### src/rtl/reg_file_reader_pkg.sv
// Shared widths and state encoding for the register-file dump engine.
package reg_file_reader_pkg;

  localparam int REG_ADDR_W = 5;
  localparam int DATA_W     = 32;

  typedef enum logic [2:0] {
    IDLE,
    FETCH,
    DRAIN0,
    DRAIN1,
    FIN
  } state_t;

endpackage

### src/rtl/reg_file_reader.sv
// Dumps registers FIRST_REG..LAST_REG two at a time through a valid/ready
// stream, snapshotting each pair from the dual read ports in the FETCH cycle.
module reg_file_reader
  import reg_file_reader_pkg::*;
#(
  parameter int FIRST_REG = 0,
  parameter int LAST_REG  = 31
) (
  input  logic                  clk,
  input  logic                  rst,
  input  logic                  start,
  output logic                  busy,
  output logic                  done,
  output logic [REG_ADDR_W-1:0] addr1,
  output logic [REG_ADDR_W-1:0] addr2,
  input  logic [DATA_W-1:0]     rdout1,
  input  logic [DATA_W-1:0]     rdout2,
  output logic                  out_valid,
  input  logic                  out_ready,
  output logic [REG_ADDR_W-1:0] out_addr,
  output logic [DATA_W-1:0]     out_data
);

  localparam logic [5:0] FIRST = 6'(FIRST_REG);
  localparam logic [5:0] LAST  = 6'(LAST_REG);

  state_t                state, state_nx;
  logic [5:0]            ptr, ptr_nx, ptr_p1, ptr_p2;
  logic [DATA_W-1:0]     buf0, buf1;
  logic [REG_ADDR_W-1:0] addr1_q, addr2_q, fetch_a2;

  // Six-bit pointer so ptr+2 past register 31 compares correctly against LAST.
  assign ptr_p1   = ptr + 6'd1;
  assign ptr_p2   = ptr + 6'd2;
  assign fetch_a2 = (ptr_p1 > 6'd31) ? 5'd31 : ptr_p1[4:0];

  always_ff @(posedge clk) begin
    if (rst) begin
      state   <= IDLE;
      ptr     <= '0;
      buf0    <= '0;
      buf1    <= '0;
      addr1_q <= '0;
      addr2_q <= '0;
    end else begin
      state <= state_nx;
      ptr   <= ptr_nx;
      if (state == FETCH) begin
        buf0    <= rdout1;
        buf1    <= rdout2;
        addr1_q <= ptr[4:0];
        addr2_q <= fetch_a2;
      end
    end
  end

  // Read addresses are live only in FETCH and otherwise replay the last fetch.
  always_comb begin
    state_nx  = state;
    ptr_nx    = ptr;
    busy      = 1'b0;
    done      = 1'b0;
    out_valid = 1'b0;
    out_addr  = ptr[4:0];
    out_data  = buf0;
    addr1     = addr1_q;
    addr2     = addr2_q;
    case (state)
      IDLE: begin
        if (start) begin
          ptr_nx   = FIRST;
          state_nx = FETCH;
        end
      end
      FETCH: begin
        busy     = 1'b1;
        addr1    = ptr[4:0];
        addr2    = fetch_a2;
        state_nx = DRAIN0;
      end
      DRAIN0: begin
        busy      = 1'b1;
        out_valid = 1'b1;
        if (out_ready) state_nx = (ptr_p1 <= LAST) ? DRAIN1 : FIN;
      end
      DRAIN1: begin
        busy      = 1'b1;
        out_valid = 1'b1;
        out_addr  = ptr_p1[4:0];
        out_data  = buf1;
        if (out_ready) begin
          ptr_nx   = ptr_p2;
          state_nx = (ptr_p2 <= LAST) ? FETCH : FIN;
        end
      end
      FIN: begin
        done     = 1'b1;
        state_nx = IDLE;
      end
      default: state_nx = IDLE;
    endcase
  end

endmodule

### config.mk
export PLATFORM = ihp-sg13g2
export DESIGN_NAME = reg_file_reader
export DESIGN_NICKNAME = d
export VERILOG_FILES = /design/src/rtl/reg_file_reader_pkg.sv /design/src/rtl/reg_file_reader.sv
export SDC_FILE = /design/constraint.sdc
export NUM_CORES = 1
export LEC_CHECK = 0
export ABC_AREA = 0
export BUFFER_PORTS_ARGS = -buffer_cell sg13g2_buf_2
export CAP_MARGIN = 20
export CORE_MARGIN = 17
export CORE_UTILIZATION = 30
export CTS_BUF_LIST = sg13g2_buf_8 sg13g2_buf_16
export CTS_CLUSTER_SIZE = 6
export DETAILED_ROUTE_END_ITERATION = 8
export GPL_TIMING_DRIVEN = 1
export PLACE_DENSITY = 0.58
export SYNTH_ARGS = -nofsm -noshare
export SYNTH_HDL_FRONTEND = slang
export SYNTH_SLANG_ARGS = --single-unit
export TNS_END_PERCENT = 1
### constraint.sdc
create_clock -name clk -period 0.9 [get_ports clk]
set_input_delay 0.09 -clock clk [delete_from_list [all_inputs] [get_ports clk]]
set_output_delay 0.09 -clock clk [all_outputs]
set_load 0.01 [all_outputs]
* Yosys cells after proc, flatten, opt, wreduce, memory -nomap -nowiden
Index checks and enable logic that the tools add are counted.
W data, S select, Z words.
** Word-level totals
- Register bits after elaboration :: 83
- Latch bits :: 0
- Memory bits (writable) :: 0
- Bits in read-only memories :: 0
- Bits of input ports :: 68
- Output and inout port bits :: 50
- Logic and storage cells :: 41
- Memories kept :: 0
** Operators by class
- $add $sub $neg :: 2
- Multipliers :: 0
- Div/mod/pow operators :: 0
- $lt $le $gt $ge :: 3
- Equality and inequality tests :: 7
- Shifts and indexed selects :: 0
- Multiplexer cells :: 17
- Bitwise logic cells :: 0
- Reduce and logical (&&, ||, !) cells :: 6
** Operators by type and width (count)
- $mux W32 :: 1
- $mux W5 :: 4
- $mux W3 :: 5
- $le A6 B5 Y1 const B :: 2
- $mux W6 :: 2
- $pmux W3 S4 :: 1
- $pmux W6 S2 :: 1
- $add A6 B1 Y6 const B :: 1
- $add A6 B2 Y6 const B :: 1
- $eq A3 B2 Y1 const B :: 2
- $gt A6 B5 Y1 const B :: 1
- $ne A2 B2 Y1 const B :: 3
- $reduce_and A3 Y1 :: 2
- $eq A3 B1 Y1 const B :: 1
- $eq A3 B3 Y1 const B :: 1
- $logic_not A3 Y1 :: 1
- $mux W1 :: 3
- $reduce_or A3 Y1 :: 1
- $reduce_bool A2 Y1 :: 1
- $reduce_or A2 Y1 :: 1

* Longest topological paths before layout
Gate-level depths: netlist of the first run.
- Word-level depth :: 5
- Gate-level depth with buffers :: 8
- Mapped depth without buffers :: 4

* Least setup slack after synthesis of the first run
OpenSTA, ideal clock, no wires.
- Kind :: reg2reg
- Start :: register state[0]
- End :: register buf0[12]
- Setup time :: 128 ps
- Arrival :: 892 ps
- Required time :: 772 ps
- Slack :: -120 ps
- Stages on the path, launching flop included :: 7
- Period minus slack after synthesis :: 1020 ps
- Cell sequence :: dfrbpq_1 > nor2b_2 > nor2b_2 > buf_16 > buf_16 > nand2_2 > a21oi_2
** Between the ends
- Longest elaborated chain between the ends :: 1
** Ends and longest elaborated chain
- start: declaration :: line reg_file_reader.sv:27 : state_t state, state_nx;
- start signal: assignment :: line reg_file_reader.sv:46 : state <= state_nx;
- $eq A3 B1 Y1 :: line reg_file_reader.sv:48 : if (state == FETCH) begin
- end signal: assignment :: line reg_file_reader.sv:49 : buf0 <= rdout1;
- end: declaration :: line reg_file_reader.sv:29 : logic [DATA_W-1:0] buf0, buf1;
No other way between the ends.
A chain may end at the register's enable or synchronous reset.

* Worst setup path after layout of the first run
- Start :: register state[0]
- End :: output port addr2[4]
** Between the ends
- Longest elaborated chain between the ends :: 2
** Ends and longest elaborated chain
- $eq A3 B1 Y1 :: line reg_file_reader.sv:68 : case (state)
- $mux W5 :: line reg_file_reader.sv:68
- end: declaration :: line reg_file_reader.sv:15 : output logic [REG_ADDR_W-1:0] addr2,
No other way between the ends.

==> out/metrics.yaml, run 1 <==
status: "finished, violations left"
violations: "fanout limit, setup timing"
fmax_mhz: 802
synth_top_area_share_pct: 49.7
avgRoutedWirePerCell_um: 22.4
hold_slack_ps: 108
cts_made_buffers: 17
cp.required_ps: 810
hpwl_mm: 12.9
antenna_left: 0
synth_top_cells_by_area: "dfrbpq_1, a21oi_2, mux2_1"
cts.htree.levels: 4
fill_cells: 1480
num_vias: 3729
p_per_area_mw_per_mm2: 883
period_needed_ps: 1250
setup_slack_ps: -346
criticalPathCategory: "reg -> out"
yosysMostFrequentCell: "dfrbpq_1"
pwr-share-clk_pct: 35.5
drv_slew: 0
fin_area_mm2: 0.0125
fp-row-count: 42
r2r_slack_ps: -320
dieArea_mm2: 0.0393
p_sw_uw: 2060
antenna_found_initial: 0
yosysTopAreaCell: "dfrbpq_1"
initial_core_util_pct: 31.1
setup_viol: 126
seqPwrFrac_pct: 48.3
place_area_mm2: 0.0102
rsz0062_at_grt: "true"
crit_slowest_cell: "mux2_2"
nNetsFinal: 819
firstDrtPassIters: 4
synth_common_cells: "dfrbpq_1, nand2_1, a21oi_2, nand2_2, mux2_1"
route.metal3.wl_mm: 7.36
hp-class: "in -> reg"
path_buf_inv: 2
drv_fanout: 1
grt_use_total_pct: 6.08
clkSinkCount: 82
grt_max_degree: 17
cp-start-kind: "flop"
cts_max_path_buffers: 2
top_layer: "Metal5"
yosysWarnings: 1
synth_cell_type_count: 32
swShare_pct: 18.6
p_leak_uw: 0.959
register_area_mm2: 0.00402
wirelength_mm: 17.1
clk_latency_ps: 300
avgSynthCellArea_um2: 19.1
path_clk_slew_ps: 30
finalCritPeriodShare_pct: 138
cts_tree: "built"
crit_chain: "nor2b_2 > nor2b_2 > buf_8 > mux2_2 > buf_8"
drv_cap: 0
syn_area_mm2: 0.00809
diodes: 0
cts_root_buf: "buf_8"
nWellTaps: 0
drt_iter0_markers: 175
layout-drive-gt1-share_pct: 41.4
power_frac_comb_pct: 16.2
syn_to_final_growth_pct: 54.7
die_w_um: 198
die_h_um: 198
synth_ff_type: "dfrbpq_1"
wl_metal2_mm: 9.48
fin_total_pwr_uw: 11100
synth-seq-cells: 82
peakVddDrop_v: 0.00695
slowest_delay_ps: 200
grt_pass1_vias: 4167
multiInputGateArea_mm2: 0.00346
place_congestion: 0.532
end_kind: "output port"
drcViolationCount: 0
via_per_inst: 4.89
ys_seq_area_share_pct: 49.7
portBuffers: 117
syn_inst: 424
cp_max_fo: 4
grt-ovfl-total: 0
critPathTopFamily: "simple AND/OR/NAND/NOR gates"
pin_count: 118
final-hold-violation-count: 0
tightest_slew_ps: 255
skew_ps: 1.93
slew-limit-headroom_pct: 89.8
crit_arrival_ps: 1160
grt_pass1_wl_mm: 27.4
p_int_uw: 9000
metal4_length_um: 211
fp.coreArea_mm2: 0.0260
[sequential cells by signal, summed over array words and instances, names as in the netlist]
signal   flops
buf0        32
buf1        32
ptr          5
state        3
addr1_q      5
addr2_q      5
[cell usage in the layout, fill, tap and decap left out, types with 29 or more instances in the layout]
| cell | count |
|---|---|
| a21oi_2 | 62 |
| buf_1 | 32 |
| buf_16 | 29 |
| buf_2 | 128 |
| dfrbpq_1 | 79 |
| dlygate4sd3_1 | 66 |
| mux2_1 | 36 |
| nand2_1 | 71 |
| nand2_2 | 60 |
| tiehi | 82 |
[path summary, 6_finish.rpt]
path,end,startpoint,cells past startpoint
max,addr2[4],state[0],5
min,buf0[3],rst,3
max reg2reg,buf1[31],state[0],8
min reg2reg,buf1[1],buf1[1],2
[logic make-up after synthesis]
family | synth area share [%]
buffers and inverters | 7.72
xor gates and xnor gates | 0.179
DFF | 49.7
and+or+nand+nor | 20.4
AOI/OAI and AO/OA | 12.9
other | 0.0897
muxes | 9.06
[cell type report]
cell class / count / area share [%]
clock buffers: 17 / 5.99
clock inverters: 14 / 0.609
inverters: 4 / 0.218
multi-input cells: 301 / 27.7
flip-flops and latches: 82 / 32.1
tie cells: 82 / 4.76
repair buffers: 263 / 28.6
[routing by layer]
metal | track usage, % | up-vias
Metal1 | - | 2058
Metal2 | 15.3 | 1637
Metal3 | 9.60 | 31
Metal4 | 0 | 3
Metal5 | 0 | -
[worst reg2reg max path: stages, from the launching register on]
cell and delay (ps):
dfrbpq_2 190, nor2b_2 120, nor2b_2 160, buf_8 110, buf_1 190, buf_16 140, buf_16 80, nand2_2 50
a21oi_2 60
[power groups by stage]
stage                     combinational [uW]  clock [uW]  sequential (uW)
after global placement                  1450           0             5370
after detailed placement                1470           0             5380
final                                   1790        3930             5330
after global routing                    1940        4200             5350
after CTS                               1780        4050             5330
after floorplan                          922           0             5350
[metrics by stage]
stage	setup slack, ps	setup TNS, ps	instances	util (%)
after floorplan	-76.0	-4860	505	-
after global placement	-57.7	-2780	656	39.3
after global routing	-429	-35830	763	48.1
final	-346	-25890	763	48.1
after CTS	-372	-26420	761	47.9
after detailed placement	-98.7	-5810	658	39.4
[repair_timing]
item	4_1_cts	5_1_grt
endpoints found under the setup margin	128	129
setup buffers	6	2
resized for setup	25	10
endpoints found under the hold margin	66	0
pin swaps	2	1
hold buffers	66	0
Power figures use the tool's default switching activity.
==> inputs of run 2 (changes only) <==
--- a/config.mk
+++ b/config.mk
@@ -14,6 +14,7 @@
 export CTS_CLUSTER_SIZE = 6
 export DETAILED_ROUTE_END_ITERATION = 8
 export GPL_TIMING_DRIVEN = 1
+export MAX_ROUTING_LAYER = Metal4
 export PLACE_DENSITY = 0.58
 export SYNTH_ARGS = -nofsm -noshare
 export SYNTH_HDL_FRONTEND = slang
==> run 2 against run 1 <==
Against the previous run: the run still ends with fanout limit, setup timing unresolved; via count is 0.64% lower; critical path depth stayed put; fmax down 0.14%; critical path type unchanged; sequential cell count stayed put; clock power hardly changed; routed wire length about the same; hold slack got worse by 0.54 ps; highest routed layer is now Metal4; largest cell class unchanged; sequential share of layout area about the same.
==> out/metrics.yaml, run 2 (same netlist as run 1, synthesis figures left out) <==
tns_ps: -25890  # +4.20 ps
drt_iter0_markers: 145  # -17%
portBuffers: 117  # unchanged
cp-start-kind: "flop"
cts_made_buffers: 17  # unchanged
route.metal3.wl_mm: 7.38  # +0.26%
violations: "fanout limit, setup timing"
crit_slowest_cell: "mux2_2"
skew_ps: 2.04  # +0.110 ps
fin_area_mm2: 0.0125  # about the same
via_per_inst: 4.86  # -0.64%
wirelength_mm: 17.1  # about the same
crit_arrival_ps: 1160  # about the same
tightest_slew_ps: 257  # +2.66 ps
final-hold-violation-count: 0  # unchanged
nNetsFinal: 819  # unchanged
cts_tree: "built"
period_needed_ps: 1250  # +1.75 ps
slew-limit-headroom_pct: 89.7  # -0.11 points
avgRoutedWirePerCell_um: 22.4  # about the same
rsz0062_at_grt: "true"
diodes: 0  # unchanged
slowest_delay_ps: 200  # about the same
hp-class: "in -> reg"
end_kind: "output port"
mostFrequentLayoutCells: "buf_2, tiehi, dfrbpq_1"
drv_cap: 0  # unchanged
cts_root_buf: "buf_8"
die_w_um: 198  # unchanged
num_vias: 3705  # -0.64%
cts_max_path_buffers: 2  # unchanged
metal4_length_um: 132  # -37%
final_util_pct: 48.1  # about the same
path_clk_slew_ps: 30  # about the same
grt_use_total_pct: 8.43  # +2.3 points
hpwl_mm: 12.9  # unchanged
pin_count: 118  # unchanged
criticalPathCategory: "reg -> out"
drv_fanout: 1  # unchanged
grt_pass1_wl_mm: 27.5  # +0.32%
setup_slack_ps: -348  # -1.74 ps
firstDrtPassIters: 4  # unchanged
fp-row-count: 42  # unchanged
place_area_mm2: 0.0102  # unchanged
drcViolationCount: 0  # unchanged
initial_core_util_pct: 31.1  # unchanged
critPathTopFamily: "simple AND/OR/NAND/NOR gates"
drv_slew: 0  # unchanged
p_leak_uw: 0.959  # about the same
die_h_um: 198  # unchanged
place_congestion: 0.664  # +25%
fp.coreArea_mm2: 0.0260  # unchanged
cts.htree.levels: 4  # unchanged
cp_max_fo: 4  # unchanged
cp.required_ps: 810  # about the same
crit_start: "state[0]"
fill_cells: 1481  # +0.068%
antenna_found_initial: 0  # unchanged
regToRegStartpoint: "state[0]"
hp-start: "rst"
syn_to_final_growth_pct: 54.6  # about the same
crit_chain: "nor2b_2 > nor2b_2 > buf_8 > mux2_2 > buf_8"
grt-ovfl-total: 0  # unchanged
p_per_area_mw_per_mm2: 884  # about the same
grt_max_degree: 17  # unchanged
finalCritPeriodShare_pct: 139  # +0.19 points
layout-drive-gt1-share_pct: 41.4  # unchanged
multiInputGateArea_mm2: 0.00346  # unchanged
grt_pass1_vias: 4212  # +1.1%
antenna_left: 0  # unchanged
register_area_mm2: 0.00402  # unchanged
path_buf_inv: 2  # unchanged
status: "finished, violations left"
peakVddDrop_v: 0.00693  # -0.28%
nWellTaps: 0  # unchanged
final_common_cell: "buf_2"
fmax_mhz: 801  # -0.14%
clk_latency_ps: 300  # about the same
setup_viol: 126  # unchanged
dieArea_mm2: 0.0393  # unchanged
reg_top3: "buf0: 32 flops, buf1: 32 flops"
wl_metal2_mm: 9.55  # +0.75%
clkSinkCount: 82  # unchanged
==> run 2: per-layer routing <==
layer	GRT usage (%)	vias to the layer above	part of all wire, %
Metal2	15.3	1627	56
Metal3	9.67	20	43
Metal4	0	0	0.77
Metal1	-	2058	-
Metal5	-	-	0
==> run 2: what timing repair did <==
action                                  CTS  global route
pin swaps                                 2             1
endpoints found under the hold margin    66             0
setup buffers                             6             2
hold buffers                             66             0
gates resized for setup                  25             9
endpoints found under the setup margin  128           129
==> run 2: area by class of cell <==
class,count,area share (%)
Multi-Input combinational cell,301,27.7
Clock inverter,14,0.609
Inverter,4,0.218
Sequential cell,82,32.2
Clock buffer,17,5.99
Timing Repair Buffer,263,28.6
Tie cell,82,4.76
==> run 2: power by group <==
part	internal (uW)	switching, uW
combinational	1030	758
sequential	5260	74.1
clock	2700	1230
==> run 2: worst min-delay path: stages <==
cell	delay (ps)
buf_2	130
buf_8	120
a21oi_2	30
==> run 2: worst paths after layout <==
path / slack (ps) / depth (start not counted) / end
setup / recovery: -350 / 5 / addr2[4]
hold / removal: 110 / 3 / buf0[3]
setup reg to reg: -310 / 7 / buf0[27]
hold reg to reg: 300 / 2 / buf1[0]
==> run 2: per-stage QoR <==
stage                     hold slack (ps)  instances  power [uW]  setup WS, ps
after global routing                  108        763       11500          -429
after global placement                265        656        6820         -57.7
final                                 107        763       11100          -348
after detailed placement              265        658        6850         -98.7
after CTS                             102        761       11200          -372
after floorplan                       189        505        6280         -76.0
==> inputs of run 3 (changes only) <==
--- a/config.mk
+++ b/config.mk
@@ -15,7 +15,7 @@
 export DETAILED_ROUTE_END_ITERATION = 8
 export GPL_TIMING_DRIVEN = 1
 export MAX_ROUTING_LAYER = Metal4
-export PLACE_DENSITY = 0.58
+export PLACE_DENSITY = 0.62
 export SYNTH_ARGS = -nofsm -noshare
 export SYNTH_HDL_FRONTEND = slang
 export SYNTH_SLANG_ARGS = --single-unit
==> run 3 against run 2 <==
Against the previous run: largest power group unchanged; via count fell by 0.62%; critical endpoint is now out_data[8]; core utilization fell by 0.50 points; critical path type unchanged; the flow still finishes with violations (fanout limit, setup timing); first-iteration DRC count fell by 12%; clock skew rose by 12 ps.
==> out/metrics.yaml, run 3 (same netlist as run 1, synthesis figures left out) <==
status: "finished, violations left"
violations: "fanout limit, setup timing"
antenna_left: 0  # unchanged
drv_fanout: 1  # unchanged
globalRoutemetal2Util_pct: 15.3  # +0.034 points
cp-start-kind: "flop"
pre_cts_slack_ps: -105  # -6.40 ps
final-hold-violation-count: 0  # unchanged
die_h_um: 198  # unchanged
avgRoutedWirePerCell_um: 22.6  # +1.1%
cts.htree.levels: 4  # unchanged
fp.coreArea_mm2: 0.0260  # unchanged
cts_root_buf: "buf_8"
dp_cells: 662  # +0.61%
antenna_found_initial: 0  # unchanged
die_w_um: 198  # unchanged
reg_top3: "buf0: 32 flops, buf1: 32 flops"
fmax_mhz: 785  # -2.0%
critPathTopFamily: "buffers and inverters"
top_usage_layer: "Metal2"
period_needed_ps: 1270  # +25.2 ps
nNetsFinal: 822  # +0.37%
path_buf_inv: 4  # +2
fp-row-count: 42  # unchanged
clkSinkCount: 82  # unchanged
drv_slew: 0  # unchanged
grt_pass1_wl_mm: 27.6  # +0.58%
p_leak_uw: 0.957  # -0.22%
tightest_slew_ps: 256  # -0.879 ps
via_per_inst: 4.81  # -1.0%
tns_ps: -17500  # +8390 ps
final_cells: 766  # +0.39%
crit_start: "state[0]"
peakVddDrop_v: 0.00809  # +17%
setup_slack_ps: -373  # -25.2 ps
cp_common_cell: "buf_2"
regToRegStartpoint: "state[0]"
slew-limit-headroom_pct: 89.8  # about the same
skew_ps: 13.8  # +11.8 ps
num_vias: 3682  # -0.62%
diodes: 0  # unchanged
cts_tree: "built"
crit_slowest_cell: "dfrbpq_2"
fin_area_mm2: 0.0124  # -1.0%
end_kind: "output port"
p_per_area_mw_per_mm2: 890  # +0.69%
grt_pass1_vias: 4253  # +0.97%
criticalPathCategory: "reg -> out"
portBuffers: 117  # unchanged
metal3_usage_pct: 9.85  # +0.18 points
cp.required_ps: 810  # about the same
hp-start: "buf1[0]"
wirelength_mm: 17.3  # +1.5%
finalCritPeriodShare_pct: 141  # +2.8 points
initial_core_util_pct: 31.1  # unchanged
hpwl_mm: 13.1  # +1.2%
clk_latency_ps: 310  # about the same
path_clk_slew_ps: 30  # about the same
place_congestion: 0.658  # -0.78%
use_metal4_pct: 0  # unchanged
mostFrequentLayoutCells: "buf_2, tiehi, dfrbpq_1"
dieArea_mm2: 0.0393  # unchanged
drcViolationCount: 0  # unchanged
cp_max_fo: 8  # +4
grt_max_degree: 17  # unchanged
layout-drive-gt1-share_pct: 41.5  # +0.099 points
syn_to_final_growth_pct: 53.0
cts_max_path_buffers: 2  # unchanged
cts_made_buffers: 17  # unchanged
crit_chain: "buf_2 > nand3b_1 > buf_8 > buf_16 > mux2_1 > buf_2"
place_area_mm2: 0.0101  # -1.5%
final_common_cell: "buf_2"
setup_viol: 114  # -9.5%
slowest_delay_ps: 180  # -20 ps
nWellTaps: 0  # unchanged
crit_arrival_ps: 1180  # +20 ps
drt_iter0_markers: 128  # -12%
drv_cap: 0  # unchanged
grt-ovfl-total: 0  # unchanged
firstDrtPassIters: 4  # unchanged
pin_count: 118  # unchanged
hp-class: "reg -> reg"
rsz0062_at_grt: "true"
grt_use_total_pct: 8.51  # +0.079 points
run 3: per-layer routing:
layer / part of all wire (%) / wire length [um]
Metal4: 0.69 / 119
Metal2: 58 / 9990
Metal3: 42 / 7210
Metal5: 0 / 0
run 3: report_power, final:
group / switching (uW) / internal, uW
Sequential: 73.3 / 5260
Clock: 1240 / 2710
Combinational: 752 / 989
run 3: worst paths after layout:
kind,to,slack (ps),cells after the start
worst min-delay path,buf1[0],290,2
worst min register to register,buf1[0],290,2
worst max-delay path,out_data[8],-370,6
worst max register to register,state[2],-150,6
run 3: metrics by stage:
| stage | total power [uW] | hold slack [ps] | util [%] |
|---|---|---|---|
| 2_1_floorplan | 6280 | 189 | - |
| 3_3_place_gp | 6760 | 261 | 38.8 |
| 3_5_place_dp | 6790 | 263 | 38.8 |
| 4_1_cts | 11100 | 298 | 46.9 |
| 5_1_grt | 11500 | 270 | 47.6 |
| 6_report | 11000 | 294 | 47.6 |
run 3: cell type report:
cell class              count  area, um^2
fillers                  1510       13600
flip-flops and latches     82        4020
multi-input cells         301        3460
repair buffers            266        3450
clock buffers              17         749
tie cells                  82         595
clock inverters            14        76.2
inverters                   4        21.8
run 3: repair_timing:
item / CTS / global route
setup buffers: 3 / 3
hold buffers: 67 / 0
gates resized for setup: 26 / 16
hold endpoints to repair: 67 / 0
pin swaps: 2 / 3
endpoints found under the setup margin: 124 / 125
run 3: tightest hold or removal path: stages, from the launching register on:
cell and delay (ps):
dfrbpq_1 170, nand2_1 30, a21oi_1 50
